[config.mk]
export PLATFORM = ihp-sg13g2
export DESIGN_NAME = atm_account_core
export DESIGN_NICKNAME = d
export VERILOG_FILES = /design/src/rtl/atm_account_core.sv
export SDC_FILE = /design/constraint.sdc
export NUM_CORES = 1
export LEC_CHECK = 0
export BUFFER_PORTS_ARGS = -buffer_cell sg13g2_buf_4
export CAP_MARGIN = 0
export CELL_PAD_IN_SITES_DETAIL_PLACEMENT = 1
export CELL_PAD_IN_SITES_GLOBAL_PLACEMENT = 1
export CORE_MARGIN = 24
export CORE_UTILIZATION = 30
export DETAILED_ROUTE_END_ITERATION = 10
export PLACE_DENSITY = 0.55
export SLEW_MARGIN = 20
export SYNTH_ARGS = -nofsm -noshare
export SYNTH_HDL_FRONTEND = slang
export SYNTH_SLANG_ARGS = --single-unit
[constraint.sdc]
create_clock -name clk -period 5.1 [get_ports clk]
set_clock_uncertainty 0.05 [all_clocks]
set_input_delay 1.02 -clock clk [delete_from_list [all_inputs] [get_ports clk]]
set_output_delay 1.02 -clock clk [all_outputs]
set_load 0.01 [all_outputs]
[src/rtl/atm_account_core.sv]
// atm_account_core: PIN authentication and account operations
// over a 10-entry database of 16-bit balances and PINs.
//
// Ports:
//   clk, rst_n     clock, asynchronous active-low reset
//   req            one-cycle request strobe; other inputs sampled with it
//   operation      1=BALANCE 2=WITHDRAW 3=DEPOSIT 4=CHANGE_PIN 5=EXIT
//   acc_num        account index, 0..9 valid
//   pin, new_pin   entered PIN, replacement PIN for CHANGE_PIN
//   amount         unsigned amount for WITHDRAW/DEPOSIT
//   language       message language only, no functional effect
//   balance        registered balance result
//   current_state  registered state code
//   acc_found      combinational: acc_num in range
//   acc_auth       combinational: acc_found and PIN match
//   done, error    one-cycle result pulses, exactly one per req
module atm_account_core (
    input  logic        clk,
    input  logic        rst_n,
    input  logic        req,
    input  logic [2:0]  operation,
    input  logic [3:0]  acc_num,
    input  logic [15:0] pin,
    input  logic [15:0] new_pin,
    input  logic [15:0] amount,
    input  logic        language,
    output logic [15:0] balance,
    output logic [2:0]  current_state,
    output logic        acc_found,
    output logic        acc_auth,
    output logic        done,
    output logic        error
);

    localparam logic [2:0] OP_BAL  = 3'd1;
    localparam logic [2:0] OP_WD   = 3'd2;
    localparam logic [2:0] OP_DEP  = 3'd3;
    localparam logic [2:0] OP_CPIN = 3'd4;
    localparam logic [2:0] OP_EXIT = 3'd5;

    localparam logic [2:0] ST_WAIT = 3'd0;
    localparam logic [2:0] ST_BAL  = 3'd1;
    localparam logic [2:0] ST_WD   = 3'd2;
    localparam logic [2:0] ST_DEP  = 3'd3;
    localparam logic [2:0] ST_CPIN = 3'd4;
    localparam logic [2:0] ST_MENU = 3'd6;

    logic [15:0] bal_mem [0:9];
    logic [15:0] pin_mem [0:9];

    logic [3:0]  idx;
    logic [15:0] stored_bal;
    logic [15:0] stored_pin;
    logic [16:0] sum17;
    logic        wd_ok;
    logic        dep_ok;

    // Language only affects simulation messaging elsewhere.
    logic unused_language;
    assign unused_language = language;

    // Out-of-range accounts read entry 0; acc_auth is gated by
    // acc_found so that read never authenticates.
    assign acc_found  = (acc_num <= 4'd9);
    assign idx        = acc_found ? acc_num : 4'd0;
    assign stored_bal = bal_mem[idx];
    assign stored_pin = pin_mem[idx];
    assign acc_auth   = acc_found && (pin == stored_pin);

    // 17-bit sum so deposit overflow shows up in the carry.
    assign sum17  = {1'b0, stored_bal} + {1'b0, amount};
    assign wd_ok  = (amount <= stored_bal);
    assign dep_ok = (sum17[16] == 1'b0);

    always_ff @(posedge clk or negedge rst_n) begin
        if (!rst_n) begin
            for (int i = 0; i < 10; i++) begin
                bal_mem[i] <= 16'd500;
                pin_mem[i] <= 16'd1000 + 16'(i);
            end
            balance       <= 16'd0;
            current_state <= ST_WAIT;
            done          <= 1'b0;
            error         <= 1'b0;
        end else begin
            done  <= 1'b0;
            error <= 1'b0;
            if (req) begin
                if (!acc_auth) begin
                    error         <= 1'b1;
                    current_state <= ST_WAIT;
                    balance       <= 16'd0;
                end else begin
                    unique case (operation)
                        OP_BAL: begin
                            balance       <= stored_bal;
                            current_state <= ST_BAL;
                            done          <= 1'b1;
                        end
                        OP_WD: begin
                            current_state <= ST_WD;
                            if (wd_ok) begin
                                bal_mem[idx] <= stored_bal - amount;
                                balance      <= stored_bal - amount;
                                done         <= 1'b1;
                            end else begin
                                balance <= stored_bal;
                                error   <= 1'b1;
                            end
                        end
                        OP_DEP: begin
                            current_state <= ST_DEP;
                            if (dep_ok) begin
                                bal_mem[idx] <= sum17[15:0];
                                balance      <= sum17[15:0];
                                done         <= 1'b1;
                            end else begin
                                balance <= stored_bal;
                                error   <= 1'b1;
                            end
                        end
                        OP_CPIN: begin
                            pin_mem[idx]  <= new_pin;
                            balance       <= stored_bal;
                            current_state <= ST_CPIN;
                            done          <= 1'b1;
                        end
                        OP_EXIT: begin
                            balance       <= 16'd0;
                            current_state <= ST_WAIT;
                            done          <= 1'b1;
                        end
                        default: begin
                            balance       <= stored_bal;
                            current_state <= ST_MENU;
                            error         <= 1'b1;
                        end
                    endcase
                end
            end
        end
    end

endmodule

==> impl_metrics.tcl, run 1 <==
set metrics [dict create \
    wl_metal2_um 46300 \
    die_h_um 393 \
    tns_ns 0 \
    leakage_nw 4960 \
    die_w_um 393 \
    min_period_ns 4.59 \
    drv_fanout 0 \
    run_status "finished, final reports clean" \
    n_tap_cell 0 \
    min_path_type "reg2reg" \
    totalWireLength_um 88000 \
    arrival_ns 3.52 \
    drive_gt1_frac 0.107 \
    end_kind "primary output" \
    initial_core_util 0.305 \
    dr_wl_metal3_um 40700 \
    path_cells "buf_4, o21ai_1, buf_1, buf_1, a21o_1, nand3_1, a221oi_1, xnor2_1, nor2_1, inv_1, nor4_1, and4_1, buf_4" \
    drtPass1Iterations 5 \
    wl_metal4_um 962 \
    critical_path_required_ns 4.03 \
    fin_nets 2222 \
    cts-buffers-inserted 52 \
    drv_cap 0 \
    synth-compound-area-share 0.114 \
    clk_pin_slew_ns 0.02 \
    avgSynthCellArea_um2 18.1 \
    critical_path.max_stage_delay_ns 0.46 \
    antenna_found_initial 0 \
    synth_top_cell_area_share 0.468 \
    diodes 0 \
    dp.cells 2109 \
    cts_tree "done" \
    tightestPinTransition_ns 0.562 \
    cts_resized 0 \
    rows 90 \
    synth.area.mux_share 0.162 \
    dpl.hpwl_um 68700 \
    syn-cell-area_um2 35700 \
    cts_buffer_depth 3 \
    synth_xor_area_frac 0.0297 \
    total_power_mw 6.61 \
    ir_drop_v 0.00292 \
    synthToLayoutAreaGrowth_pct 9.12 \
    slew_headroom 0.776 \
    timing.final.max_slew_violations 0 \
    pin_count 82 \
    fmax_mhz 218 \
    synth_comb_area_leader "multiplexers" \
    port_buffers 80 \
    hp-start "pin_mem[104]" \
    final_core_util 0.332 \
    overflow 0 \
    path_max_fanout 7 \
    period_share 0.899 \
    critPathLaunch "acc_num[1]" \
    syn_nets 2033 \
    post_drt_wl_per_cell_um 40.6 \
    cts.htree.levels 3 \
    clkLatencyLatePin_ns 0.29 \
    grt_start_max_net_pins 9 \
    post-cts-setup-buffers 0 \
    yosysSeqAreaShare 0.468 \
    postCtsHoldBufs 0 \
    clkSinkCount 341 \
    vias 15047 \
    yosys_warnings 1 \
    gp_congestion 0.487 \
    yosysTopAreaCell "dfrbpq_1" \
    grt_pass1_vias 16405 \
    grt_pass1_wl_um 130000 \
    coreArea_um2 117000 \
    crit_family "compound AO/OA/AOI/OAI gates" \
    final_cells 2167 \
    ys_top_cells_by_area "dfrbpq_1, mux2_1, o21ai_1" \
    ys_seq_elements 341 \
    r2r-start "bal_mem[80]" \
    synth_cell_type_count 37 \
    critPathKind "in2out" \
    root_buffer "buf_16" \
    grt_setup_unrepaired "no" \
    hold_viol_final 0 \
    grt.total_usage 0.0735 \
    powerDensity_nw_per_um2 170 \
    setup-violations-final 0 \
    cp_slowest_cell "o21ai_1" \
    postRouteAntennaNets 0 \
    viasPerCell 6.94 \
    path_buf_inv 5 \
    drc 0 \
    die_area_um2 155000 \
    syn_inst 1974 \
    startpoint_type "input port" \
    first_iter_violations 730 \
    yosys.area_share.simple 0.135 \
]
==> cells by family after synthesis <==
kind of cell              after synthesis
buffers and inverters                 294
AOI/OAI and AO/OA                     394
xor gates and xnor gates               73
and+or+nand+nor                       554
muxes                                 318
DFF                                   341
==> metrics by stage <==
step / hold WS, ns / worst slack [ns] / cell area [um2]
2_1_floorplan: 0.210 / 1.46 / 35700
3_3_place_gp: 0.220 / 0.296 / 36400
3_5_place_dp: 0.226 / 0.211 / 36400
4_1_cts: 0.233 / 0.457 / 39000
5_1_grt: 0.244 / 0.278 / 39000
6_report: 0.231 / 0.514 / 39000
==> final cells by class <==
cell class                 instances  area [um2]
fill                            8048       78300
sequential                       341       16700
multi-input combinational       1339       15700
timing repair buffer             367        3590
clock buffer                      58        2610
inverter                          62         337
==> state kept, by name, summed over array words and instances (netlist names) <==
name,flops
pin_mem,160
done,1
error,1
bal_mem,160
balance,16
current_state,3
==> path summary, 6_finish.rpt <==
| kind | end | slack (ns) | depth (start not counted) |
|---|---|---|---|
| max | acc_auth | 0.51 | 13 |
| min | pin_mem[104] | 0.23 | 2 |
| max reg2reg | bal_mem[41] | 1.83 | 15 |
| min reg2reg | pin_mem[104] | 0.23 | 2 |
| max in group asynchronous | bal_mem[7] | 2.88 | 6 |
| min in group asynchronous | pin_mem[142] | 0.91 | 1 |
==> Yosys cell counts <==
cell type and number:
dfrbpq_1 341, xnor2_1 50, buf_4 49, buf_2 53
nor2_2 1, mux2_1 318, xor2_1 23, inv_1 62
nand3b_1 7, nor2_1 93, or3_1 11, a21oi_2 5
nor3_1 37, nand2_2 7, nor3_2 4, nor2b_1 20
buf_1 87, nand2_1 171, a221oi_1 49, or4_1 3
and3_1 11, o21ai_1 163, and4_1 5, nand3_1 75
buf_16 5, or2_1 9, and2_1 35, nand4_1 13
nand2b_1 36, a21o_1 33, a21oi_1 89, nor4_1 12
nor2b_2 1, buf_8 38, nor4_2 2, a22oi_1 55
nand2b_2 1
==> per-layer routing <==
metal   vias to the layer above  share of wire  GRT usage
Metal2                     7384           0.53      0.174
Metal4                        2          0.011   0.000109
Metal5                        -        0.00024          0
Metal1                     7502              -          -
Metal3                      159           0.46      0.124
==> worst reg2reg max path, stage by stage, from the launching register on <==
cell and delay, ns:
dfrbpq_1 0.18, mux2_1 0.11, nand3_1 0.05, nand3_1 0.21, a221oi_1 0.37, a21oi_2 0.13
or3_1 0.23, a21oi_2 0.11, a221oi_1 0.15, a221oi_1 0.24, a22oi_1 0.20, a21oi_2 0.14
buf_8 0.12, nand4_1 0.36, buf_1 0.29, mux2_1 0.20
==> where the power goes <==
part           internal [mW]  switching (mW)
sequential              3.62        0.000230
clock                   1.64           0.854
combinational          0.155           0.335
==> cell usage in the layout, fill, tap and decap left out, types with 36 or more instances in the layout <==
cell and instances:
dfrbpq_1 341, nand2b_1 36, buf_2 45, buf_4 99
buf_16 57, nand3_1 75, buf_1 215, a22oi_1 55
a21oi_1 89, nor2_1 93, nand2_1 171, a221oi_1 49
o21ai_1 163, nor3_1 37, mux2_1 318, xnor2_1 50
inv_1 62
No activity file was read; power rests on OpenSTA's default activity.
==> run 2, diff against run 1 <==
==> constraint.sdc (replaced) <==
create_clock -name clk -period 5.1 [get_ports clk]
set_clock_uncertainty 0.05 [all_clocks]
set_input_delay 0.765 -clock clk [delete_from_list [all_inputs] [get_ports clk]]
set_output_delay 0.765 -clock clk [all_outputs]
set_load 0.01 [all_outputs]
==> impl_metrics.tcl, run 2 (synthesis results as in run 1) <==
set metrics [dict create \
    rows 90 \
    overflow 0 \
    dpl.hpwl_um 68400 \
    path_max_fanout 8 \
    end_kind "flop" \
    initial_core_util 0.305 \
    clkSinkCount 341 \
    cts_tree "done" \
    root_buffer "buf_16" \
    arrival_ns 4.43 \
    drc 0 \
    cts_resized 0 \
    final_cells 2155 \
    drv_cap 0 \
    grt_start_max_net_pins 9 \
    dp.cells 2097 \
    cp_common_cell "buf_1" \
    most-common-layout-cells "dfrbpq_1, mux2_1, buf_1" \
    critPathKind "in2reg" \
    viasPerCell 6.96 \
    drtPass1Iterations 5 \
    seq_power_share 0.548 \
    slew_headroom 0.763 \
    setup-violations-final 0 \
    diodes 0 \
    crit_family "simple AND/OR/NAND/NOR gates" \
    die_h_um 393 \
    critical_path.max_stage_delay_ns 0.50 \
    post-cts-setup-buffers 0 \
    synthToLayoutAreaGrowth_pct 8.36 \
    cts_buffer_depth 3 \
    grt_setup_unrepaired "no" \
    final_core_util 0.330 \
    switchingPower_mw 1.19 \
    path_cells "buf_4, buf_1, nand2b_1, buf_1, nor3_1, nor4_1, buf_1, nor2b_1, a221oi_1, and3_1, a21o_1, a22oi_1, a21o_1, a21oi_2, buf_2, nand2b_2, buf_1, mux2_1" \
    hold_viol_final 0 \
    cts-buffers-inserted 52 \
    path_buf_inv 6 \
    intPower_mw 5.41 \
    n_tap_cell 0 \
    grt_pass1_wl_um 129000 \
    critical_path_required_ns 5.21 \
    min_period_ns 4.31 \
    grt_pass1_vias 16330 \
    antenna_found_initial 0 \
    port_buffers 80 \
    drv_fanout 0 \
    switching_share 0.180 \
    timing.final.max_slew_violations 0 \
    clk_pin_slew_ns 0.02 \
    multiInputGateArea_um2 15700 \
    whs_ns 0.230 \
    pin_count 82 \
    fin_nets 2210 \
    min_path_type "reg2reg" \
    final_common_cell "dfrbpq_1" \
    clkLatencyLatePin_ns 0.29 \
    vias 14996 \
    tns_ns 0 \
    die_w_um 393 \
    postRouteAntennaNets 0 \
    gp_congestion 0.492 \
    comb_power_share 0.073 \
    clockPowerShare 0.378 \
    post_drt_wl_per_cell_um 40.7 \
    die_area_um2 155000 \
    fmax_mhz 232 \
    coreArea_um2 117000 \
    cp_slowest_cell "nor4_1" \
    postCtsHoldBufs 0 \
    leakage_nw 4970 \
    tightestPinTransition_ns 0.593 \
    seqCellArea_um2 16700 \
    period_share 0.846 \
    grt.total_usage 0.0732 \
    total_power_mw 6.61 \
    drive_gt1_frac 0.0937 \
    run_status "finished, final reports clean" \
    totalWireLength_um 87700 \
    powerDensity_nw_per_um2 171 \
    fillers 8103 \
    first_iter_violations 674 \
    reg_top3 "bal_mem (160), pin_mem (160), balance (16)" \
    startpoint_type "input port" \
    ir_drop_v 0.00315 \
    cts.htree.levels 3 \
]
-- run 2: layout make-up --
| type | count | share of cell area |
|---|---|---|
| Timing Repair Buffer | 355 | 0.0859 |
| Inverter | 62 | 0.00872 |
| Sequential cell | 341 | 0.432 |
| Clock buffer | 58 | 0.0674 |
| Multi-Input combinational cell | 1339 | 0.406 |
-- run 2: worst register-to-register path: cells and delay by family, from the launching register on --
family	cells	stage delay [ns]
DFF	1	0.18
muxes	2	0.34
and+or+nand+nor	5	1.01
buffers and inverters	3	0.67
AOI/OAI and AO/OA	5	0.94
-- run 2: routing by layer --
metal | vias up | routed length, um | GRT usage
Metal5 | - | 0 | 0
Metal4 | 0 | 1560 | 0.00138
Metal1 | 7489 | - | -
Metal3 | 172 | 41000 | 0.124
Metal2 | 7335 | 45200 | 0.171
-- run 2: final timing paths --
kind	slack, ns	startpoint	cells past startpoint	to
setup / recovery	0.79	acc_num[1]	18	bal_mem[9]
hold / removal	0.23	pin_mem[6]	2	pin_mem[6]
setup reg to reg	1.80	bal_mem[23]	15	bal_mem[9]
hold reg to reg	0.23	pin_mem[6]	2	pin_mem[6]
max in group asynchronous	3.09	rst_n	6	pin_mem[136]
min in group asynchronous	0.87	rst_n	2	pin_mem[122]
-- run 2: power by group through the flow --
stage          clock network [mW]  registers, mW  logic, mW
2_1_floorplan                   0           3.65      0.305
3_3_place_gp                    0           3.65      0.484
3_5_place_dp                    0           3.65      0.492
4_1_cts                      2.52           3.62      0.494
5_1_grt                      2.62           3.62      0.541
6_report                     2.50           3.62      0.485
-- run 2: per-stage QoR --
| stage | setup WS (ns) | instance area (um2) |
|---|---|---|
| 3_5_place_dp | 0.437 | 36100 |
| 2_1_floorplan | 1.75 | 35700 |
| 6_report | 0.785 | 38700 |
| 4_1_cts | 0.761 | 38700 |
| 5_1_grt | 0.488 | 38700 |
| 3_3_place_gp | 0.471 | 36100 |
==> run 3, diff against run 2 <==
==> constraint.sdc (replaced) <==
create_clock -name clk -period 4.2 [get_ports clk]
set_clock_uncertainty 0.05 [all_clocks]
set_input_delay 0.63 -clock clk [delete_from_list [all_inputs] [get_ports clk]]
set_output_delay 0.63 -clock clk [all_outputs]
set_load 0.01 [all_outputs]
==> impl_metrics.tcl, run 3 (synthesis results as in run 1) <==
set metrics [dict create \
    hp-start "pin_mem[40]" \
    worst_r2r_endpoint "bal_mem[16]" \
    pin_count 82 \
    r2r-start "bal_mem[16]" \
    rows 90 \
    drv_fanout 0 \
    grt_start_max_net_pins 9 \
    reg_top3 "bal_mem (160), pin_mem (160), balance (16)" \
    powerDensity_nw_per_um2 204 \
    die_w_um 393 \
    gp_congestion 0.487 \
    critPathKind "in2reg" \
    drc 0 \
    slew_headroom 0.677 \
    clkLatencyLatePin_ns 0.29 \
    ir_drop_v 0.00294 \
    viasPerCell 6.86 \
    critical_path_required_ns 4.31 \
    fin_nets 2252 \
    seqCellArea_um2 16700 \
    postCtsHoldBufs 0 \
    fillers 8058 \
    r2r_cells 17 \
    cp_slowest_cell "o21ai_1" \
    vias 15081 \
    port_buffers 80 \
    clk_pin_slew_ns 0.02 \
    grt_pass1_vias 16548 \
    dpl.hpwl_um 69000 \
    cts-buffers-inserted 52 \
    critical_path.max_stage_delay_ns 0.64 \
    synthToLayoutAreaGrowth_pct 9.99 \
    leakage_nw 4940 \
    grt_setup_unrepaired "no" \
    setup-violations-final 0 \
    path_max_fanout 8 \
    root_buffer "buf_16" \
    first_iter_violations 631 \
    hold_viol_final 0 \
    min_path_type "reg2reg" \
    reg2reg_slack_ns 1.23 \
    timing.final.max_slew_violations 0 \
    post-cts-setup-buffers 0 \
    period_share 0.924 \
    grt.total_usage 0.0734 \
    postRouteAntennaNets 0 \
    run_status "finished, final reports clean" \
    coreArea_um2 117000 \
    most-common-layout-cells "dfrbpq_1, mux2_1, buf_1" \
    totalWireLength_um 88000 \
    clkSinkCount 341 \
    drtPass1Iterations 4 \
    n_tap_cell 0 \
    cts_resized 0 \
    arrival_ns 3.99 \
    cts.htree.levels 3 \
    whs_path_depth 2 \
    post_drt_wl_per_cell_um 40.1 \
    drive_gt1_frac 0.114 \
    die_area_um2 155000 \
    cts_tree "done" \
    startpoint_type "input port" \
    diodes 0 \
    cts_buffer_depth 3 \
    whs_endpoint "pin_mem[40]" \
    end_kind "flop" \
    grt_pass1_wl_um 129000 \
    overflow 0 \
    path_cells "buf_4, or2_1, o21ai_1, a21oi_1, nor4_1, a221oi_1, o21ai_1, nand3_1, a21o_1, a22oi_1, a21o_1, a21oi_2, buf_8, buf_1, nand2_2, buf_1, mux2_1" \
    antenna_found_initial 0 \
    initial_core_util 0.305 \
    final_core_util 0.335 \
    die_h_um 393 \
    final_common_cell "dfrbpq_1" \
    drv_cap 0 \
    tns_ns 0 \
    multiInputGateArea_um2 15700 \
    fmax_mhz 258 \
    min_period_ns 3.88 \
    tightestPinTransition_ns 0.811 \
]
## run 3: cell count changes in the layout (fill, tap and decap cells not counted)
cell / before / now
buf_8: 3 / 10
buf_2: 30 / 56
buf_4: 91 / 107
buf_1: 232 / 225
## run 3: worst max-delay path by stage
stage	start	to	slack (ns)
finish	acc_num[1]	bal_mem[16]	0.32
global route	acc_num[0]	pin_mem[29]	0.03
detailed placement	acc_num[0]	pin_mem[16]	0.03
floorplan	acc_num[3]	bal_mem[142]	0.99
global placement	acc_num[0]	pin_mem[30]	0.03
CTS	acc_num[0]	pin_mem[29]	0.38
## run 3: routing by layer
metal | global-route usage | wire length [um]
Metal2 | 0.173 | 45800
Metal3 | 0.125 | 41000
Metal4 | 0.0000543 | 1140
Metal5 | 0 | 60
## run 3: metrics by stage
step | hold WS [ns] | std cells | power (mW) | area (um2) | setup WS (ns)
after floorplan | 0.210 | 1974 | 4.81 | 35700 | 0.989
after global placement | 0.221 | 2139 | 5.03 | 36700 | 0.0267
after detailed placement | 0.224 | 2139 | 5.04 | 36700 | 0.0308
after CTS | 0.231 | 2197 | 8.05 | 39300 | 0.382
after global routing | 0.247 | 2197 | 8.24 | 39300 | 0.0303
final | 0.229 | 2197 | 8.03 | 39300 | 0.320
## run 3: critical path, delay by kind of cell
kind	cells	cell delay (ns)
mux	1	0.21
compound gates	8	1.89
simple gates	4	0.70
buf+inv	4	0.53
## run 3: area by class of cell
type	count	share of cell area
clock buffer	58	0.0664
multi-input combinational	1339	0.400
timing repair buffer	397	0.0994
sequential	341	0.425
inverter	62	0.00859
## run 3: power breakdown
group          internal (mW)  switching (mW)
clock                   1.99            1.03
sequential              4.40        0.000285
combinational          0.195           0.408
